### src/rtl/fir_frame_collector_pkg.sv
// Shared constants and output-register state encoding for the FIR frame collector.
package fir_frame_collector_pkg;

    localparam int DATA_W      = 16;
    localparam int FRAME_LEN   = 16;
    localparam int STREAM_LEN  = 1024;
    localparam int FRAME_CNT   = STREAM_LEN / FRAME_LEN;
    localparam int FRAME_CNT_W = $clog2(FRAME_CNT);
    localparam int FILL_W      = $clog2(FRAME_LEN);

    // Output register occupancy: EMPTY has nothing to offer, FULL presents a frame.
    typedef enum logic {
        EMPTY = 1'b0,
        FULL  = 1'b1
    } out_state_t;

endpackage

### src/rtl/fir_frame_collector_counter.sv
// Modulo-MOD up counter with enable and synchronous clear; wrap flags the
// enabled cycle in which the count rolls back to zero.
module frame_counter
    import fir_frame_collector_pkg::*;
#(
    parameter int W   = FILL_W,
    parameter int MOD = FRAME_LEN
) (
    input  logic         clk,
    input  logic         rst,
    input  logic         clear,
    input  logic         en,
    output logic [W-1:0] count,
    output logic         wrap
);

    assign wrap = en && (count == W'(MOD - 1));

    // Count enabled cycles, returning to zero after MOD of them or on clear.
    always_ff @(posedge clk or posedge rst) begin
        if (rst) begin
            count <= '0;
        end else if (clear) begin
            count <= '0;
        end else if (en) begin
            count <= wrap ? '0 : count + 1'b1;
        end
    end

endmodule

### src/rtl/fir_frame_collector.sv
// Packs the FIR sample stream into fixed-length frames and offers each frame
// on a valid/ready handshake. A separate fill buffer keeps collecting while
// the output register waits, so one frame of slack exists before a drop.
module fir_frame_collector
    import fir_frame_collector_pkg::*;
#(
    parameter int DATA_W     = fir_frame_collector_pkg::DATA_W,
    parameter int FRAME_LEN  = fir_frame_collector_pkg::FRAME_LEN,
    parameter int STREAM_LEN = fir_frame_collector_pkg::STREAM_LEN
) (
    input  logic                                                 clk,
    input  logic                                                 rst,
    input  logic signed [DATA_W-1:0]                             fir_d,
    input  logic                                                 fir_valid,
    input  logic                                                 clear,
    input  logic                                                 frame_ready,
    output logic                                                 frame_valid,
    output logic        [FRAME_LEN*DATA_W-1:0]                   frame_data,
    output logic        [$clog2(STREAM_LEN/FRAME_LEN)-1:0]       frame_idx,
    output logic                                                 frame_last,
    output logic                                                 overflow
);

    localparam int FRAME_CNT   = STREAM_LEN / FRAME_LEN;
    localparam int FRAME_CNT_W = $clog2(FRAME_CNT);
    localparam int FILL_W      = $clog2(FRAME_LEN);

    logic        [FILL_W-1:0]           fill_cnt;
    logic                               fill_wrap;
    logic        [FRAME_CNT_W-1:0]      frame_cnt;
    logic                               frame_cnt_wrap;
    logic signed [DATA_W-1:0]           fill_buf [FRAME_LEN];
    logic        [FRAME_LEN*DATA_W-1:0] done_frame;
    out_state_t                         state;

    // Slot pointer into the fill buffer; wraps exactly when a frame completes.
    frame_counter #(
        .W   (FILL_W),
        .MOD (FRAME_LEN)
    ) u_fill_cnt (
        .clk   (clk),
        .rst   (rst),
        .clear (clear),
        .en    (fir_valid),
        .count (fill_cnt),
        .wrap  (fill_wrap)
    );

    // Position of the next completed frame within the stream; advances on
    // every completion, including dropped ones, so indices stay aligned.
    frame_counter #(
        .W   (FRAME_CNT_W),
        .MOD (FRAME_CNT)
    ) u_frame_cnt (
        .clk   (clk),
        .rst   (rst),
        .clear (clear),
        .en    (fill_wrap),
        .count (frame_cnt),
        .wrap  (frame_cnt_wrap)
    );

    // Fill buffer: pure data storage, each accepted sample lands in its slot.
    always_ff @(posedge clk) begin
        if (fir_valid) begin
            fill_buf[fill_cnt] <= fir_d;
        end
    end

    // Completed frame as seen at the edge of the final sample: the last slot
    // comes straight from the input since it is not yet in the fill buffer.
    always_comb begin
        done_frame = '0;
        for (int k = 0; k < FRAME_LEN - 1; k++) begin
            done_frame[k*DATA_W +: DATA_W] = fill_buf[k];
        end
        done_frame[(FRAME_LEN-1)*DATA_W +: DATA_W] = fir_d;
    end

    // Output register: loads completed frames, holds them until handshake,
    // and drops a completion that arrives while a frame is still unaccepted.
    always_ff @(posedge clk or posedge rst) begin
        if (rst) begin
            state      <= EMPTY;
            frame_data <= '0;
            frame_idx  <= '0;
            frame_last <= 1'b0;
            overflow   <= 1'b0;
        end else if (clear) begin
            state      <= EMPTY;
            frame_data <= '0;
            frame_idx  <= '0;
            frame_last <= 1'b0;
            overflow   <= 1'b0;
        end else begin
            case (state)
                EMPTY: begin
                    if (fill_wrap) begin
                        state      <= FULL;
                        frame_data <= done_frame;
                        frame_idx  <= frame_cnt;
                        frame_last <= frame_cnt_wrap;
                    end
                end
                FULL: begin
                    if (fill_wrap && frame_ready) begin
                        frame_data <= done_frame;
                        frame_idx  <= frame_cnt;
                        frame_last <= frame_cnt_wrap;
                    end else if (fill_wrap) begin
                        overflow <= 1'b1;
                    end else if (frame_ready) begin
                        state      <= EMPTY;
                        frame_last <= 1'b0;
                    end
                end
                default: begin
                    state <= EMPTY;
                end
            endcase
        end
    end

    assign frame_valid = (state == FULL);

endmodule

### config.mk
export PLATFORM = ihp-sg13g2
export DESIGN_NAME = fir_frame_collector
export DESIGN_NICKNAME = d
export VERILOG_FILES = /design/src/rtl/fir_frame_collector_pkg.sv /design/src/rtl/fir_frame_collector_counter.sv /design/src/rtl/fir_frame_collector.sv
export SDC_FILE = /design/constraint.sdc
export NUM_CORES = 1
export LEC_CHECK = 0
export ABC_AREA = 1
export BUFFER_PORTS_ARGS = -buffer_cell sg13g2_buf_2
export CORE_MARGIN = 17
export CORE_UTILIZATION = 50
export CTS_BUF_LIST = sg13g2_buf_8
export CTS_CLUSTER_SIZE = 6
export DETAILED_ROUTE_END_ITERATION = 10
export PLACE_DENSITY = 0.75
export SETUP_SLACK_MARGIN = 0.15
export SYNTH_ARGS = -nofsm -noshare
export SYNTH_HDL_FRONTEND = slang
export SYNTH_HIERARCHICAL = 1
export SYNTH_SLANG_ARGS = --single-unit
### constraint.sdc
create_clock -name clk -period 5.9 [get_ports clk]
set_input_delay 0.885 -clock clk [delete_from_list [all_inputs] [get_ports clk]]
set_output_delay 0.885 -clock clk [all_outputs]
set_load 0.02 [all_outputs]
Word-level counts from Yosys, hierarchy flattened
Memories as Yosys holds them, arrays and structs flattened.
Cells that the tools add are included.
- reduce and logical (&&, ||, !) cells: 9
- add/subtract/negate cells: 2
- equality and inequality tests: 7
- bitwise logic cells: 1
- multiplexer cells: 32
- operators by type and width (operator ; count):
    $mux W256 ; 3
    $pmux W256 S2 ; 1
    $mux W6 ; 6
    $mux W1 ; 16
    $mux W4 ; 3
    $pmux W6 S2 ; 1
    $ne A4 B3 Y1 const B ; 2
    $add A6 B1 Y6 const B ; 1
    $eq A6 B6 Y1 const B ; 1
    $reduce_and A3 Y1 ; 2
    $reduce_bool A2 Y1 ; 3
    $add A4 B1 Y4 const B ; 1
    $eq A4 B4 Y1 const B ; 1
    $pmux W1 S2 ; 2
    $logic_and A1 B1 Y1 ; 3
    $ne A3 B2 Y1 const B ; 1
    $ne A3 B3 Y1 const B ; 1
    $ne A2 B2 Y1 const B ; 1
    $reduce_and A2 Y1 ; 1
    $not A1 Y1 ; 1
- memories kept: 1
- input bits: 21
- logic and storage cells: 59
- RAM bits: 256
- bits in registers: 275
- output and inout port bits: 265
- memories (memory ; words ; width ; read ports ; clocked after memory_dff ; wr ports ; RTL line ; source):
    fill_buf ; 16 ; 16 ; 15 ; 0 ; 1 ; fir_frame_collector.sv:32 ; logic signed [DATA_W-1:0] fill_buf [FRAME_LEN];

Longest topological paths before layout
Gate-level depths: netlist (run 1).
- depth after elaboration: 6
- depth in mapped cells: 12
- mapped depth without buffers: 12

Hierarchy
The synthesis (run 1) kept the hierarchy.
- modules (own cells, without submodules) (module ; sequential area each (µm²) ; times used ; cells each ; area each (µm²)):
    fir_frame_collector ; 24739.3 ; 1 ; 2230 ; 40178.1
    frame_counter (u_frame_cnt) ; 293.9 ; 1 ; 33 ; 515.3
    frame_counter (u_fill_cnt) ; 196.0 ; 1 ; 22 ; 348.4

Worst setup path after synthesis (run 1)
OpenSTA, ideal clock, no wires.
- path kind: input port to flip-flop
- start: input port fir_valid
- end: register frame_data[240]
- buffers on the path: 3
- data required time: 5783 ps
- stages: 11
- arrival: 1739 ps
- path slack: 4044 ps
- setup time: 117 ps
- cell sequence: nand2_2 > nor2_2 > nand2_2 > inv_1 > nand2_1 > nor2_1 > buf_4 > buf_8 > buf_4 > nand2_1 > nand2_1
- word-level cells in the longest chain between the ends: 4
- elaborated cells on any way between the ends: 5
- those cells by class: eq/ne (2); reduce/logical (3)
- ends and longest elaborated chain (what ; RTL line ; source):
    from (decl) ; fir_frame_collector.sv:14 ; input logic fir_valid,
    $logic_and A1 B1 Y1 * ; fir_frame_collector_counter.sv:17 ; assign wrap = en && (count == W'(MOD - 1));
    via fill_wrap ; fir_frame_collector.sv:29 ; logic fill_wrap;
    $logic_and A1 B1 Y1 ; fir_frame_collector.sv:106 ; if (fill_wrap && frame_ready) begin
    $ne A3 B2 Y1 (no source line) ; - ;
    $reduce_and A2 Y1 (no source line) * ; - ;
    to (signal assigned) ; fir_frame_collector.sv:100 ; frame_data <= done_frame;
    to (signal assigned) ; fir_frame_collector.sv:107 ; frame_data <= done_frame;
    to (decl) ; fir_frame_collector.sv:18 ; output logic [FRAME_LEN*DATA_W-1:0] frame_data,
The timed path passes the listed nets; every way through them passes the cells marked *.
A chain may end at the register's enable or synchronous reset.

Worst setup path after layout (run 1)
- start: input port fir_valid
- end: register frame_data[65]
The elaborated chain is that of the path after synthesis.

==> results of run 1 <==
final cells by class:
class	count	area, um^2	area share [%]
clock buffers	113	2670	5.67
repair buffers	547	4500	9.56
flip-flops and latches	515	25200	53.6
clock inverters	1	5.44	0.0116
multi-input cells	1585	12800	27.2
inverters	21	134	0.285
tie cells	240	1740	3.70
where the power goes:
part	total (uW)	internal, uW	switching [uW]
Sequential	4960	4900	57.7
Combinational	228	58.3	169
Clock	2350	1400	942
final timing paths:
kind / end / depth (start not counted) / from
setup / recovery: frame_data[65]$_DFFE_PP0P_ / 15 / fir_valid
hold / removal: frame_data[137]$_DFFE_PP0P_ / 2 / frame_data[137]$_DFFE_PP0P_
setup reg to reg: frame_data[65]$_DFFE_PP0P_ / 14 / u_fill_cnt/count[0]$_DFFE_PP0P_
hold reg to reg: frame_data[137]$_DFFE_PP0P_ / 2 / frame_data[137]$_DFFE_PP0P_
max in group asynchronous: frame_data[17]$_DFFE_PP0P_ / 7 / rst
min in group asynchronous: u_fill_cnt/count[0]$_DFFE_PP0P_ / 2 / rst
metrics by stage:
stage                     power, uW  cell area [um^2]  util (%)
after detailed placement       5230             44400      54.7
final                          7540             47000      58.0
after global placement         5220             44400      54.7
after floorplan                5200             42800         -
after global routing           7720             47000      58.0
after CTS                      7540             47000      58.0
sequential cells by signal, indices dropped and copies added, names as in the netlist:
register,flops
fill_buf,240
u_frame_cnt/count,6
overflow,1
frame_idx,6
frame_valid,1
frame_data,256
u_fill_cnt/count,4
frame_last,1
synthesized netlist by cell type, drive strengths merged:
master and instances:
a21oi 2, and2 1, buf 163, dfrbpq 515, inv 21, nand2 1204
nand2b 2, nand3 180, nand4 17, nor2 117, nor2b 4, nor3 56
o21ai 2, tiehi 1
worst max-delay path: cells and delay by family:
kind          cells  cell delay (ns)
buf+inv           8             1.32
simple gates      7             0.73
layer usage:
layer | track usage, % | wire, um
Metal5 | 0 | 48
Metal4 | 0.128 | 2470
Metal3 | 16.8 | 37200
Metal2 | 27.1 | 45800
cells by family after synthesis:
logic type	count (synthesis)	synth area share [%]
AND/OR/NAND/NOR	1581	31.0
other	1	0.0177
buffers and inverters	184	7.38
AO/OA/AOI/OAI	4	0.0884
flip-flops	515	61.5
==> impl_metrics.prom, run 1 <==
# TYPE chip_impl_metric gauge
chip_impl_metric{name="initial_core_util",unit="%"} 50.6
chip_impl_metric{name="holdWs",unit="ns"} 0.283
chip_impl_metric{name="filler_cell_count_in_the_final_layout",unit=""} 4308
chip_impl_metric{name="fmaxAchievable",unit="MHz"} 368
chip_impl_metric{name="place_worst_setup_slack",unit="ns"} 2.85
chip_impl_metric{name="stdcell_count",unit=""} 3022
chip_impl_metric{name="core.rowCount",unit=""} 75
chip_impl_metric{name="worstPathArrival",unit="ns"} 2.95
chip_impl_metric{name="final_nets",unit=""} 3034
chip_impl_info{name="timing.setup.critical_path_class",value="in2reg"} 1
chip_impl_metric{name="global_route_usage_over_all_layers",unit="%"} 10.8
chip_impl_metric{name="count_of_antenna_violating_nets_left_after_detailed_routing",unit=""} 0
chip_impl_metric{name="routed_wire_length",unit="um"} 85400
chip_impl_metric{name="synth-warning-count",unit=""} 5
chip_impl_info{name="path_common_cell",value="sg13g2_buf_1"} 1
chip_impl_metric{name="routed_wire_length_per_instance",unit="um"} 28.3
chip_impl_info{name="cp-end-kind",value="register"} 1
chip_impl_metric{name="period_needed",unit="ns"} 2.72
chip_impl_metric{name="peakVddDrop",unit="mV"} 10.8
chip_impl_metric{name="antenna-diode-count",unit=""} 0
chip_impl_metric{name="drv.max_cap_violation_count",unit=""} 0
chip_impl_metric{name="num_tap_cells",unit=""} 0
chip_impl_info{name="most_common_cell_after_layout_fill_and_taps_aside",value="sg13g2_nand2_1"} 1
chip_impl_info{name="outcome",value="finished, violations left"} 1
chip_impl_info{name="hold_path_class",value="reg2reg"} 1
chip_impl_metric{name="postSynthAreaPerCell",unit="um^2"} 18.0
chip_impl_metric{name="path_clk_slew",unit="ns"} 0.03
chip_impl_metric{name="worst_slew_margin_relative_to_its_limit",unit="%"} 80.8
chip_impl_metric{name="power-per-cell-area",unit="nW/um^2"} 160
chip_impl_metric{name="grt_pass1_vias",unit=""} 17500
chip_impl_metric{name="io_buffer_count",unit=""} 285
chip_impl_metric{name="period_share",unit="%"} 46.0
chip_impl_metric{name="drc_violations_left",unit=""} 0
chip_impl_metric{name="final.setup_skew",unit="ns"} 0.0118
chip_impl_metric{name="worst_skew_pair.late_latency",unit="ns"} 0.36
chip_impl_metric{name="crit_path_max_fanout",unit=""} 8
chip_impl_metric{name="final-hold-violation-count",unit=""} 0
chip_impl_metric{name="postSynthRegisterBits",unit=""} 515
chip_impl_metric{name="post_synth_inst_count",unit=""} 2285
chip_impl_metric{name="place_hpwl",unit="um"} 66200
chip_impl_metric{name="post_cts_hold_buffer_count",unit=""} 0
chip_impl_info{name="cp_cell_sequence",value="buf_2 -> nand2_2 -> nor2_2 -> nand2_2 -> inv_1 -> nand2_1 -> nor2_1 -> buf_1 -> buf_1 -> buf_1 -> buf_1 -> buf_1 -> buf_1 -> nand2_1 -> nand2_1"} 1
chip_impl_metric{name="grt_antenna_before_repair",unit=""} 0
chip_impl_metric{name="synth.distinct_cells",unit=""} 24
chip_impl_metric{name="detailroute.via_count",unit=""} 16800
chip_impl_metric{name="syn-cell-area",unit="um^2"} 41000
chip_impl_metric{name="floorplan.die.width",unit="um"} 321
chip_impl_metric{name="grt_pass1_wl",unit="um"} 129000
chip_impl_metric{name="final_critical_path_setup_slack",unit="ns"} 3.18
chip_impl_metric{name="timing.critical_path.slowest_cell_delay",unit="ns"} 0.28
chip_impl_info{name="violations_in_the_final_reports",value="max-fanout violations"} 1
chip_impl_info{name="rsz0062_at_grt",value="no"} 1
chip_impl_metric{name="setup_viol_count_final",unit=""} 0
chip_impl_metric{name="tightestPinTransition",unit="ns"} 0.482
chip_impl_info{name="clock_tree_from_tritoncts",value="built"} 1
chip_impl_metric{name="die_h",unit="um"} 321
chip_impl_metric{name="cellLeakagePower",unit="uW"} 2.38
chip_impl_metric{name="synth-seq-area-share",unit="%"} 61.5
chip_impl_info{name="synth.area.top_cells",value="sg13g2_dfrbpq_1, sg13g2_nand2_1, sg13g2_nand2_2, sg13g2_nand3_1, sg13g2_buf_16"} 1
chip_impl_info{name="nature_of_the_critical_path_startpoint",value="primary input"} 1
chip_impl_metric{name="drv_fanout",unit=""} 1
chip_impl_metric{name="firstDrtPassIters",unit=""} 4
chip_impl_metric{name="ios",unit=""} 286
chip_impl_info{name="synthDominantAreaCellType",value="sg13g2_dfrbpq_1"} 1
chip_impl_metric{name="critical_path_required",unit="ns"} 6.13
chip_impl_info{name="critical-path-slowest-cell",value="sg13g2_buf_1"} 1
chip_impl_metric{name="clock_tree.buffer_depth",unit=""} 3
chip_impl_metric{name="fp.coreArea",unit="um^2"} 81100
chip_impl_metric{name="slack_of_the_worst_reg_to_reg_path",unit="ns"} 3.53
chip_impl_metric{name="timing.final.max_slew_violations",unit=""} 0
chip_impl_metric{name="die_area",unit="um^2"} 103000
chip_impl_metric{name="cts_post_setup_buffers_inserted",unit=""} 0
chip_impl_metric{name="gp_congestion",unit=""} 0.535
chip_impl_metric{name="finalSetupTns",unit="ns"} 0
chip_impl_metric{name="drtIter0Drc",unit=""} 760
chip_impl_metric{name="h-tree-depth",unit=""} 4
chip_impl_metric{name="maximum_number_of_pins_on_one_net_before_global_route_repair",unit=""} 17
chip_impl_info{name="final_cell_mix",value="sg13g2_nand2_1, sg13g2_dfrbpq_1, sg13g2_buf_2"} 1
chip_impl_metric{name="synthToLayoutAreaGrowth",unit="%"} 14.6
chip_impl_metric{name="cts-buffers-inserted",unit=""} 103
chip_impl_metric{name="grt_overflow",unit=""} 0
chip_impl_metric{name="synth_top_area_share",unit="%"} 61.5
chip_impl_metric{name="drive_above_1_share",unit="%"} 20.3
chip_impl_metric{name="viasPerCell",unit=""} 5.57
chip_impl_info{name="cts_root_buffer",value="sg13g2_buf_8"} 1
chip_impl_metric{name="inst_count_dp",unit=""} 2908
chip_impl_metric{name="clock_sink_count",unit=""} 515
chip_impl_metric{name="cts_resized",unit=""} 0
(Power assumes the default switching activity.)
==> run 2: changes to the inputs <==
--- a/config.mk
+++ b/config.mk
@@ -5,14 +5,14 @@
 export SDC_FILE = /design/constraint.sdc
 export NUM_CORES = 1
 export LEC_CHECK = 0
-export ABC_AREA = 1
+export ABC_AREA = 0
 export BUFFER_PORTS_ARGS = -buffer_cell sg13g2_buf_2
 export CORE_MARGIN = 17
 export CORE_UTILIZATION = 50
 export CTS_BUF_LIST = sg13g2_buf_8
 export CTS_CLUSTER_SIZE = 6
 export DETAILED_ROUTE_END_ITERATION = 10
-export PLACE_DENSITY = 0.75
+export PLACE_DENSITY = 0.76
 export SETUP_SLACK_MARGIN = 0.15
 export SYNTH_ARGS = -nofsm -noshare
 export SYNTH_HDL_FRONTEND = slang
==> constraint.sdc (replaced) <==
create_clock -name clk -period 2.3 [get_ports clk]
set_input_delay 0.345 -clock clk [delete_from_list [all_inputs] [get_ports clk]]
set_output_delay 0.345 -clock clk [all_outputs]
set_load 0.02 [all_outputs]
==> impl_metrics.prom, run 2 <==
# TYPE chip_impl_metric gauge
chip_impl_metric{name="fmaxAchievable",unit="MHz"} 566
chip_impl_info{name="yosys-top-cells-count",value="sg13g2_dfrbpq_1, sg13g2_inv_1, sg13g2_o21ai_1"} 1
chip_impl_info{name="violations_in_the_final_reports",value="max-fanout violations"} 1
chip_impl_info{name="hold-path-endpoint",value="frame_valid$_DFF_PP0_"} 1
chip_impl_metric{name="worstPathArrival",unit="ns"} 1.98
chip_impl_metric{name="filler_cell_count_in_the_final_layout",unit=""} 3737
chip_impl_metric{name="switching_share",unit="%"} 15.1
chip_impl_metric{name="syn-cell-area",unit="um^2"} 38900
chip_impl_info{name="timing.setup.critical_path_class",value="reg2reg"} 1
chip_impl_metric{name="gp_congestion",unit=""} 0.555
chip_impl_metric{name="critical_path_required",unit="ns"} 2.52
chip_impl_metric{name="multi_input_gate_area_in_the_final_layout",unit="um^2"} 10300
chip_impl_metric{name="crit_path_max_fanout",unit=""} 8
chip_impl_metric{name="worst_slew_margin_relative_to_its_limit",unit="%"} 74.7
chip_impl_metric{name="viasPerCell",unit=""} 6.04
chip_impl_metric{name="h-tree-depth",unit=""} 4
chip_impl_info{name="cp-end-kind",value="register"} 1
chip_impl_metric{name="final-hold-violation-count",unit=""} 0
chip_impl_metric{name="maximum_number_of_pins_on_one_net_before_global_route_repair",unit=""} 17
chip_impl_info{name="cts_root_buffer",value="sg13g2_buf_8"} 1
chip_impl_metric{name="finalSetupTns",unit="ns"} 0
chip_impl_metric{name="routed_wire_length",unit="um"} 82600
chip_impl_metric{name="grt_pass1_wl",unit="um"} 123000
chip_impl_metric{name="firstDrtPassIters",unit=""} 5
chip_impl_info{name="yosysMostFrequentCell",value="sg13g2_dfrbpq_1"} 1
chip_impl_metric{name="groute.layer.metal3.usage",unit="%"} 18.6
chip_impl_metric{name="power-per-cell-area",unit="nW/um^2"} 423
chip_impl_metric{name="period_share",unit="%"} 76.8
chip_impl_info{name="largest_registers",value="frame_data (256), fill_buf (240)"} 1
chip_impl_metric{name="final.setup_skew",unit="ns"} 0.00822
chip_impl_metric{name="drv.max_cap_violation_count",unit=""} 0
chip_impl_metric{name="die_h",unit="um"} 313
chip_impl_info{name="rsz0062_at_grt",value="no"} 1
chip_impl_metric{name="switching_power",unit="uW"} 2970
chip_impl_metric{name="clockPowerShare",unit="%"} 30.5
chip_impl_metric{name="peakVddDrop",unit="mV"} 15.9
chip_impl_metric{name="worst_skew_pair.late_latency",unit="ns"} 0.36
chip_impl_metric{name="tightestPinTransition",unit="ns"} 0.634
chip_impl_info{name="ys.flop_type",value="sg13g2_dfrbpq_1"} 1
chip_impl_metric{name="io_buffer_count",unit=""} 285
chip_impl_info{name="clock_tree_from_tritoncts",value="built"} 1
chip_impl_info{name="grt_most_used_layer",value="Metal2"} 1
chip_impl_metric{name="detailroute.via_count",unit=""} 15400
chip_impl_info{name="final_cell_mix",value="sg13g2_dfrbpq_1, sg13g2_buf_2, sg13g2_buf_1"} 1
chip_impl_metric{name="synth_top_area_share",unit="%"} 64.8
chip_impl_info{name="hold_path_class",value="in2reg"} 1
chip_impl_metric{name="power_frac_comb",unit="%"} 3.5
chip_impl_metric{name="clock_sink_count",unit=""} 515
chip_impl_metric{name="cts_post_setup_buffers_inserted",unit=""} 0
chip_impl_info{name="hold_path.startpoint",value="clear"} 1
chip_impl_metric{name="place_hpwl",unit="um"} 63900
chip_impl_metric{name="use_metal2",unit="%"} 25.4
chip_impl_metric{name="drive_above_1_share",unit="%"} 18.9
chip_impl_metric{name="ios",unit=""} 286
chip_impl_metric{name="cts-buffers-inserted",unit=""} 103
chip_impl_metric{name="totalPowerFinal",unit="uW"} 19600
chip_impl_metric{name="power.sequential.fraction",unit="%"} 66.1
chip_impl_metric{name="final_nets",unit=""} 2568
chip_impl_info{name="synth.area.top_cells",value="sg13g2_dfrbpq_1, sg13g2_mux2_1, sg13g2_nand4_1, sg13g2_o21ai_1, sg13g2_inv_1"} 1
chip_impl_metric{name="period_needed",unit="ns"} 1.77
chip_impl_metric{name="routed_wire_length_per_instance",unit="um"} 32.3
chip_impl_metric{name="post_synth_inst_count",unit=""} 1795
chip_impl_metric{name="synth-warning-count",unit=""} 5
chip_impl_metric{name="postSynthRegisterBits",unit=""} 515
chip_impl_metric{name="count_of_antenna_violating_nets_left_after_detailed_routing",unit=""} 0
chip_impl_metric{name="die_area",unit="um^2"} 98000
chip_impl_metric{name="synth.distinct_cells",unit=""} 26
chip_impl_info{name="regToRegStartpoint",value="u_fill_cnt/count[1]$_DFFE_PP0P_"} 1
chip_impl_metric{name="fp.coreArea",unit="um^2"} 76800
chip_impl_metric{name="grt_overflow",unit=""} 0
chip_impl_metric{name="regArea",unit="um^2"} 25200
chip_impl_metric{name="clock_tree.buffer_depth",unit=""} 3
chip_impl_metric{name="timing.final.max_slew_violations",unit=""} 0
chip_impl_info{name="synthDominantAreaCellType",value="sg13g2_dfrbpq_1"} 1
chip_impl_metric{name="min_path_cells",unit=""} 2
chip_impl_metric{name="path_clk_slew",unit="ns"} 0.03
chip_impl_info{name="nature_of_the_critical_path_startpoint",value="register"} 1
chip_impl_metric{name="post_cts_hold_buffer_count",unit=""} 0
chip_impl_metric{name="synth-seq-area-share",unit="%"} 64.8
chip_impl_metric{name="cellInternalPower",unit="uW"} 16600
chip_impl_metric{name="postSynthAreaPerCell",unit="um^2"} 21.7
chip_impl_metric{name="synthToLayoutAreaGrowth",unit="%"} 19.1
chip_impl_metric{name="antenna-diode-count",unit=""} 0
chip_impl_metric{name="grt_pass1_vias",unit=""} 16100
chip_impl_metric{name="timing.reg2reg.worst_path_depth",unit=""} 9
chip_impl_metric{name="grt_antenna_before_repair",unit=""} 0
chip_impl_metric{name="setup_viol_count_final",unit=""} 0
chip_impl_metric{name="num_tap_cells",unit=""} 0
chip_impl_metric{name="slack_of_the_worst_reg_to_reg_path",unit="ns"} 0.53
chip_impl_info{name="timing.rr.end",value="frame_data[131]$_DFFE_PP0P_"} 1
chip_impl_metric{name="global_route.usage.metal4",unit="%"} 0.182
chip_impl_metric{name="drc_violations_left",unit=""} 0
chip_impl_metric{name="largest_register_ffs",unit=""} 256
chip_impl_metric{name="floorplan.die.width",unit="um"} 313
chip_impl_metric{name="initial_core_util",unit="%"} 50.7
chip_impl_info{name="largest-register",value="frame_data"} 1
chip_impl_info{name="most_common_cell_after_layout_fill_and_taps_aside",value="sg13g2_dfrbpq_1"} 1
chip_impl_metric{name="drv_fanout",unit=""} 1
chip_impl_metric{name="drtIter0Drc",unit=""} 842
chip_impl_metric{name="cellLeakagePower",unit="uW"} 2.20
chip_impl_metric{name="global_route_usage_over_all_layers",unit="%"} 10.9
chip_impl_info{name="outcome",value="finished, violations left"} 1
chip_impl_metric{name="core.rowCount",unit=""} 73
chip_impl_metric{name="cts_resized",unit=""} 0
run 2: cell types whose count changed after synthesis, sizes merged, moves of 20 or more:
cell	previous run	this run
inv	21	267
o21ai	2	264
nand2	1204	5
nand3	180	4
nand4	17	263
nor3	56	6
buf	163	183
mux2	0	242
nor2	117	21
run 2: cell families after synthesis:
kind of cell / count (synthesis) / synth area share, %
muxes: 242 / 11.5
buffers and inverters: 450 / 8.73
AOI/OAI and AO/OA: 267 / 6.22
and+or+nand+nor: 312 / 8.46
xor gates and xnor gates: 8 / 0.298
DFF: 515 / 64.8
other: 1 / 0.0186
run 2: routing by layer:
| metal | wire [um] | share of wire (%) |
|---|---|---|
| Metal2 | 41300 | 50 |
| Metal3 | 39300 | 48 |
| Metal4 | 1950 | 2.4 |
| Metal5 | 0 | 0 |
run 2: cell type report:
| class | instances | share of cell area (%) |
|---|---|---|
| tie cells | 240 | 3.75 |
| clock inverters | 1 | 0.0117 |
| inverters | 267 | 3.14 |
| multi-input cells | 829 | 22.2 |
| flip-flops and latches | 515 | 54.4 |
| clock buffers | 113 | 5.74 |
| repair buffers | 591 | 10.8 |
run 2: worst max path at each step:
stage	start	end	slack, ns	cells past startpoint
4_1_cts	u_fill_cnt/count[1]$_DFFE_PP0P_	frame_data[125]$_DFFE_PP0P_	0.54	9
5_1_grt	u_fill_cnt/count[1]$_DFFE_PP0P_	frame_data[131]$_DFFE_PP0P_	0.34	9
3_5_place_dp	fir_valid	frame_data[125]$_DFFE_PP0P_	0.36	10
2_1_floorplan	rst	frame_data[0]$_DFFE_PP0P_	0.59	1
3_3_place_gp	fir_valid	frame_data[119]$_DFFE_PP0P_	0.47	10
6_report	u_fill_cnt/count[1]$_DFFE_PP0P_	frame_data[131]$_DFFE_PP0P_	0.53	9
run 2: power by group through the flow:
| stage | sequential, uW | combinational (uW) | clock (uW) |
|---|---|---|---|
| CTS | 13000 | 673 | 5990 |
| global placement | 13100 | 642 | 0 |
| global route | 13000 | 746 | 6340 |
| floorplan | 13000 | 500 | 0 |
| detailed placement | 13100 | 667 | 0 |
| finish | 13000 | 678 | 5980 |
run 2: critical path, stage by stage, from the launching register on:
cell and delay (ns):
sg13g2_dfrbpq_1 0.25, sg13g2_nand3_1 0.15, sg13g2_nor2_1 0.11, sg13g2_buf_1 0.15
sg13g2_buf_4 0.17, sg13g2_buf_1 0.18, sg13g2_buf_1 0.17, sg13g2_buf_1 0.19
sg13g2_nand4_1 0.18, sg13g2_o21ai_1 0.08
run 2: metrics by stage:
stage          cell area (um^2)  worst slack (ns)  util [%]  cells  hold WS, ns
6_report                  46400             0.534      60.4   2556        0.129
5_1_grt                   46400             0.343      60.4   2556       0.0872
4_1_cts                   46400             0.542      60.4   2556       0.0955
3_5_place_dp              43700             0.361      56.9   2442        0.289
3_3_place_gp              43700             0.468      56.9   2442        0.285
2_1_floorplan             40700             0.585         -   2034        0.273
==> run 3: changes to the inputs <==
==> constraint.sdc (replaced) <==
create_clock -name clk -period 1.5 [get_ports clk]
set_input_delay 0.225 -clock clk [delete_from_list [all_inputs] [get_ports clk]]
set_output_delay 0.225 -clock clk [all_outputs]
set_load 0.02 [all_outputs]
==> impl_metrics.prom, run 3 (synthesized netlist as in run 2, its figures left out) <==
# TYPE chip_impl_metric gauge
chip_impl_metric{name="drtIter0Drc",unit=""} 932
chip_impl_metric{name="drc_violations_left",unit=""} 0
chip_impl_metric{name="firstDrtPassIters",unit=""} 5
chip_impl_info{name="cp-end-kind",value="register"} 1
chip_impl_metric{name="num_tap_cells",unit=""} 0
chip_impl_metric{name="antenna-diode-count",unit=""} 0
chip_impl_metric{name="place_hpwl",unit="um"} 64800
chip_impl_metric{name="detailroute.via_count",unit=""} 15800
chip_impl_info{name="hold_path.startpoint",value="fir_d[9]"} 1
chip_impl_metric{name="final_nets",unit=""} 2636
chip_impl_info{name="final_cell_mix",value="sg13g2_dfrbpq_1, sg13g2_buf_2, sg13g2_inv_1"} 1
chip_impl_metric{name="fp.coreArea",unit="um^2"} 76800
chip_impl_metric{name="cts-buffers-inserted",unit=""} 103
chip_impl_metric{name="count_of_antenna_violating_nets_left_after_detailed_routing",unit=""} 0
chip_impl_metric{name="timing.final.max_slew_violations",unit=""} 0
chip_impl_metric{name="synthToLayoutAreaGrowth",unit="%"} 23.5
chip_impl_metric{name="h-tree-depth",unit=""} 4
chip_impl_info{name="cts_root_buffer",value="sg13g2_buf_8"} 1
chip_impl_metric{name="clock_sink_count",unit=""} 515
chip_impl_metric{name="period_share",unit="%"} 86.5
chip_impl_metric{name="critical_path.n_buffers_inverters",unit=""} 4
chip_impl_info{name="critical-path-slowest-cell",value="sg13g2_dfrbpq_2"} 1
chip_impl_info{name="rsz0062_at_grt",value="yes"} 1
chip_impl_metric{name="finalSetupTns",unit="ns"} 0
chip_impl_metric{name="peakVddDrop",unit="mV"} 10.1
chip_impl_metric{name="cellLeakagePower",unit="uW"} 2.15
chip_impl_metric{name="final-hold-violation-count",unit=""} 0
chip_impl_metric{name="route.metal3.wl",unit="um"} 39600
chip_impl_metric{name="final.setup_skew",unit="ns"} 0.00785
chip_impl_metric{name="critical_path_required",unit="ns"} 1.72
chip_impl_info{name="clock_tree_from_tritoncts",value="built"} 1
chip_impl_info{name="path_common_cell",value="sg13g2_buf_2"} 1
chip_impl_info{name="critical-path-top-delay-family",value="buffers and inverters"} 1
chip_impl_metric{name="gp_congestion",unit=""} 0.553
chip_impl_metric{name="routed-wl-metal4",unit="um"} 1820
chip_impl_metric{name="die_h",unit="um"} 313
chip_impl_info{name="largest_registers",value="frame_data (256), fill_buf (240)"} 1
chip_impl_info{name="timing.rr.end",value="frame_data[35]$_DFFE_PP0P_"} 1
chip_impl_metric{name="power-per-cell-area",unit="nW/um^2"} 630
chip_impl_metric{name="grt_pass1_vias",unit=""} 16300
chip_impl_metric{name="path_clk_slew",unit="ns"} 0.03
chip_impl_metric{name="timing.critical_path.slowest_cell_delay",unit="ns"} 0.19
chip_impl_info{name="violations_in_the_final_reports",value="max-fanout violations"} 1
chip_impl_metric{name="grt_antenna_before_repair",unit=""} 0
chip_impl_metric{name="drive_above_1_share",unit="%"} 22.8
chip_impl_metric{name="initial_core_util",unit="%"} 50.7
chip_impl_metric{name="timing.reg2reg.worst_path_depth",unit=""} 8
chip_impl_metric{name="die_area",unit="um^2"} 98000
chip_impl_info{name="nature_of_the_critical_path_startpoint",value="register"} 1
chip_impl_info{name="cp_cell_sequence",value="nand3_1 -> nor2_2 -> buf_2 -> buf_8 -> buf_2 -> buf_1 -> nand4_1 -> o21ai_1"} 1
chip_impl_metric{name="global_route_usage_over_all_layers",unit="%"} 11.2
chip_impl_metric{name="drv_fanout",unit=""} 1
chip_impl_metric{name="worst_skew_pair.late_latency",unit="ns"} 0.36
chip_impl_metric{name="core.rowCount",unit=""} 73
chip_impl_info{name="timing.setup.critical_path_class",value="reg2reg"} 1
chip_impl_metric{name="largest_register_ffs",unit=""} 256
chip_impl_metric{name="routed_wire_length_per_instance",unit="um"} 32.6
chip_impl_info{name="regToRegStartpoint",value="u_fill_cnt/count[0]$_DFFE_PP0P_"} 1
chip_impl_info{name="most_common_cell_after_layout_fill_and_taps_aside",value="sg13g2_dfrbpq_1"} 1
chip_impl_metric{name="grt_pass1_wl",unit="um"} 126000
chip_impl_metric{name="routed_wire_length",unit="um"} 85600
chip_impl_info{name="hold_path_class",value="in2reg"} 1
chip_impl_metric{name="slack_of_the_worst_reg_to_reg_path",unit="ns"} 0.20
chip_impl_metric{name="fmaxAchievable",unit="MHz"} 771
chip_impl_metric{name="wl_metal2",unit="um"} 44200
chip_impl_metric{name="period_needed",unit="ns"} 1.30
chip_impl_metric{name="drv.max_cap_violation_count",unit=""} 0
chip_impl_metric{name="min_path_cells",unit=""} 2
chip_impl_metric{name="setup_viol_count_final",unit=""} 0
chip_impl_info{name="largest-register",value="frame_data"} 1
chip_impl_metric{name="filler_cell_count_in_the_final_layout",unit=""} 3562
chip_impl_metric{name="grt_overflow",unit=""} 0
chip_impl_metric{name="maximum_number_of_pins_on_one_net_before_global_route_repair",unit=""} 17
chip_impl_metric{name="floorplan.die.width",unit="um"} 313
chip_impl_metric{name="ios",unit=""} 286
chip_impl_info{name="hold-path-endpoint",value="fill_buf[1][9]$_DFFE_PP_"} 1
chip_impl_metric{name="holdWs",unit="ns"} 0.110
chip_impl_metric{name="clock_tree.buffer_depth",unit=""} 3
chip_impl_info{name="outcome",value="finished, violations left"} 1
chip_impl_metric{name="viasPerCell",unit=""} 6.02
chip_impl_metric{name="io_buffer_count",unit=""} 285
chip_impl_metric{name="worstPathArrival",unit="ns"} 1.51
chip_impl_metric{name="crit_path_max_fanout",unit=""} 7
chip_impl_metric{name="tightestPinTransition",unit="ns"} 0.364
chip_impl_metric{name="worst_slew_margin_relative_to_its_limit",unit="%"} 85.5
[run 3: changes by cell type in the layout (fill, tap and decap cells not counted), sizes merged]
cell / previous run / this run
buf: 704 / 772
[run 3: power breakdown]
group | internal [uW] | switching, uW
Sequential | 19500 | 330
Combinational | 571 | 620
Clock | 5510 | 3720
[run 3: cell type report]
type	count	area (um^2)	share of cell area, %
clock buffer	113	2670	5.54
multi-input combinational	829	10300	21.5
inverter	267	1470	3.05
tie	240	1740	3.62
timing repair buffer	659	6660	13.8
sequential	515	25200	52.5
clock inverter	1	5.44	0.0113
[run 3: worst max-delay path by stage]
stage,start,endpoint,slack (ns),cells past startpoint
6_report,u_fill_cnt/count[0]$_DFFE_PP0P_,frame_data[35]$_DFFE_PP0P_,0.20,8
5_1_grt,u_fill_cnt/count[1]$_DFFE_PP0P_,frame_data[149]$_DFFE_PP0P_,0.10,9
4_1_cts,u_fill_cnt/count[1]$_DFFE_PP0P_,frame_data[138]$_DFFE_PP0P_,0.16,9
3_5_place_dp,fir_valid,frame_data[251]$_DFFE_PP0P_,-0.08,9
3_3_place_gp,fir_valid,frame_data[252]$_DFFE_PP0P_,0.01,9
2_1_floorplan,u_fill_cnt/count[0]$_DFFE_PP0P_,frame_data[111]$_DFFE_PP0P_,0.22,9
[run 3: layer usage]
metal | part of all wire, % | up-vias | track usage [%]
Metal1 | - | 8032 | -
Metal2 | 52 | 7445 | 26.8
Metal3 | 46 | 314 | 18.6
Metal4 | 2.1 | 0 | 0.109
Metal5 | 0 | - | 0
[run 3: repair_timing]
action                                  CTS  global route
setup buffers                             1            12
hold buffers                              0             0
gates resized for setup                  10            72
pin swaps                                 3            23
endpoints found under the setup margin  209           327
endpoints found under the hold margin     0             0
[run 3: through the flow]
| stage | setup WS (ns) | util [%] | area (um^2) | power [uW] | cells |
|---|---|---|---|---|---|
| 2_1_floorplan | 0.215 | - | 40700 | 20600 | 2034 |
| 3_3_place_gp | 0.0129 | 58.4 | 44900 | 21100 | 2496 |
| 3_5_place_dp | -0.0786 | 58.4 | 44900 | 21200 | 2497 |
| 4_1_cts | 0.158 | 61.9 | 47600 | 30200 | 2612 |
| 5_1_grt | 0.104 | 62.6 | 48100 | 31000 | 2624 |
| 6_report | 0.202 | 62.6 | 48100 | 30300 | 2624 |
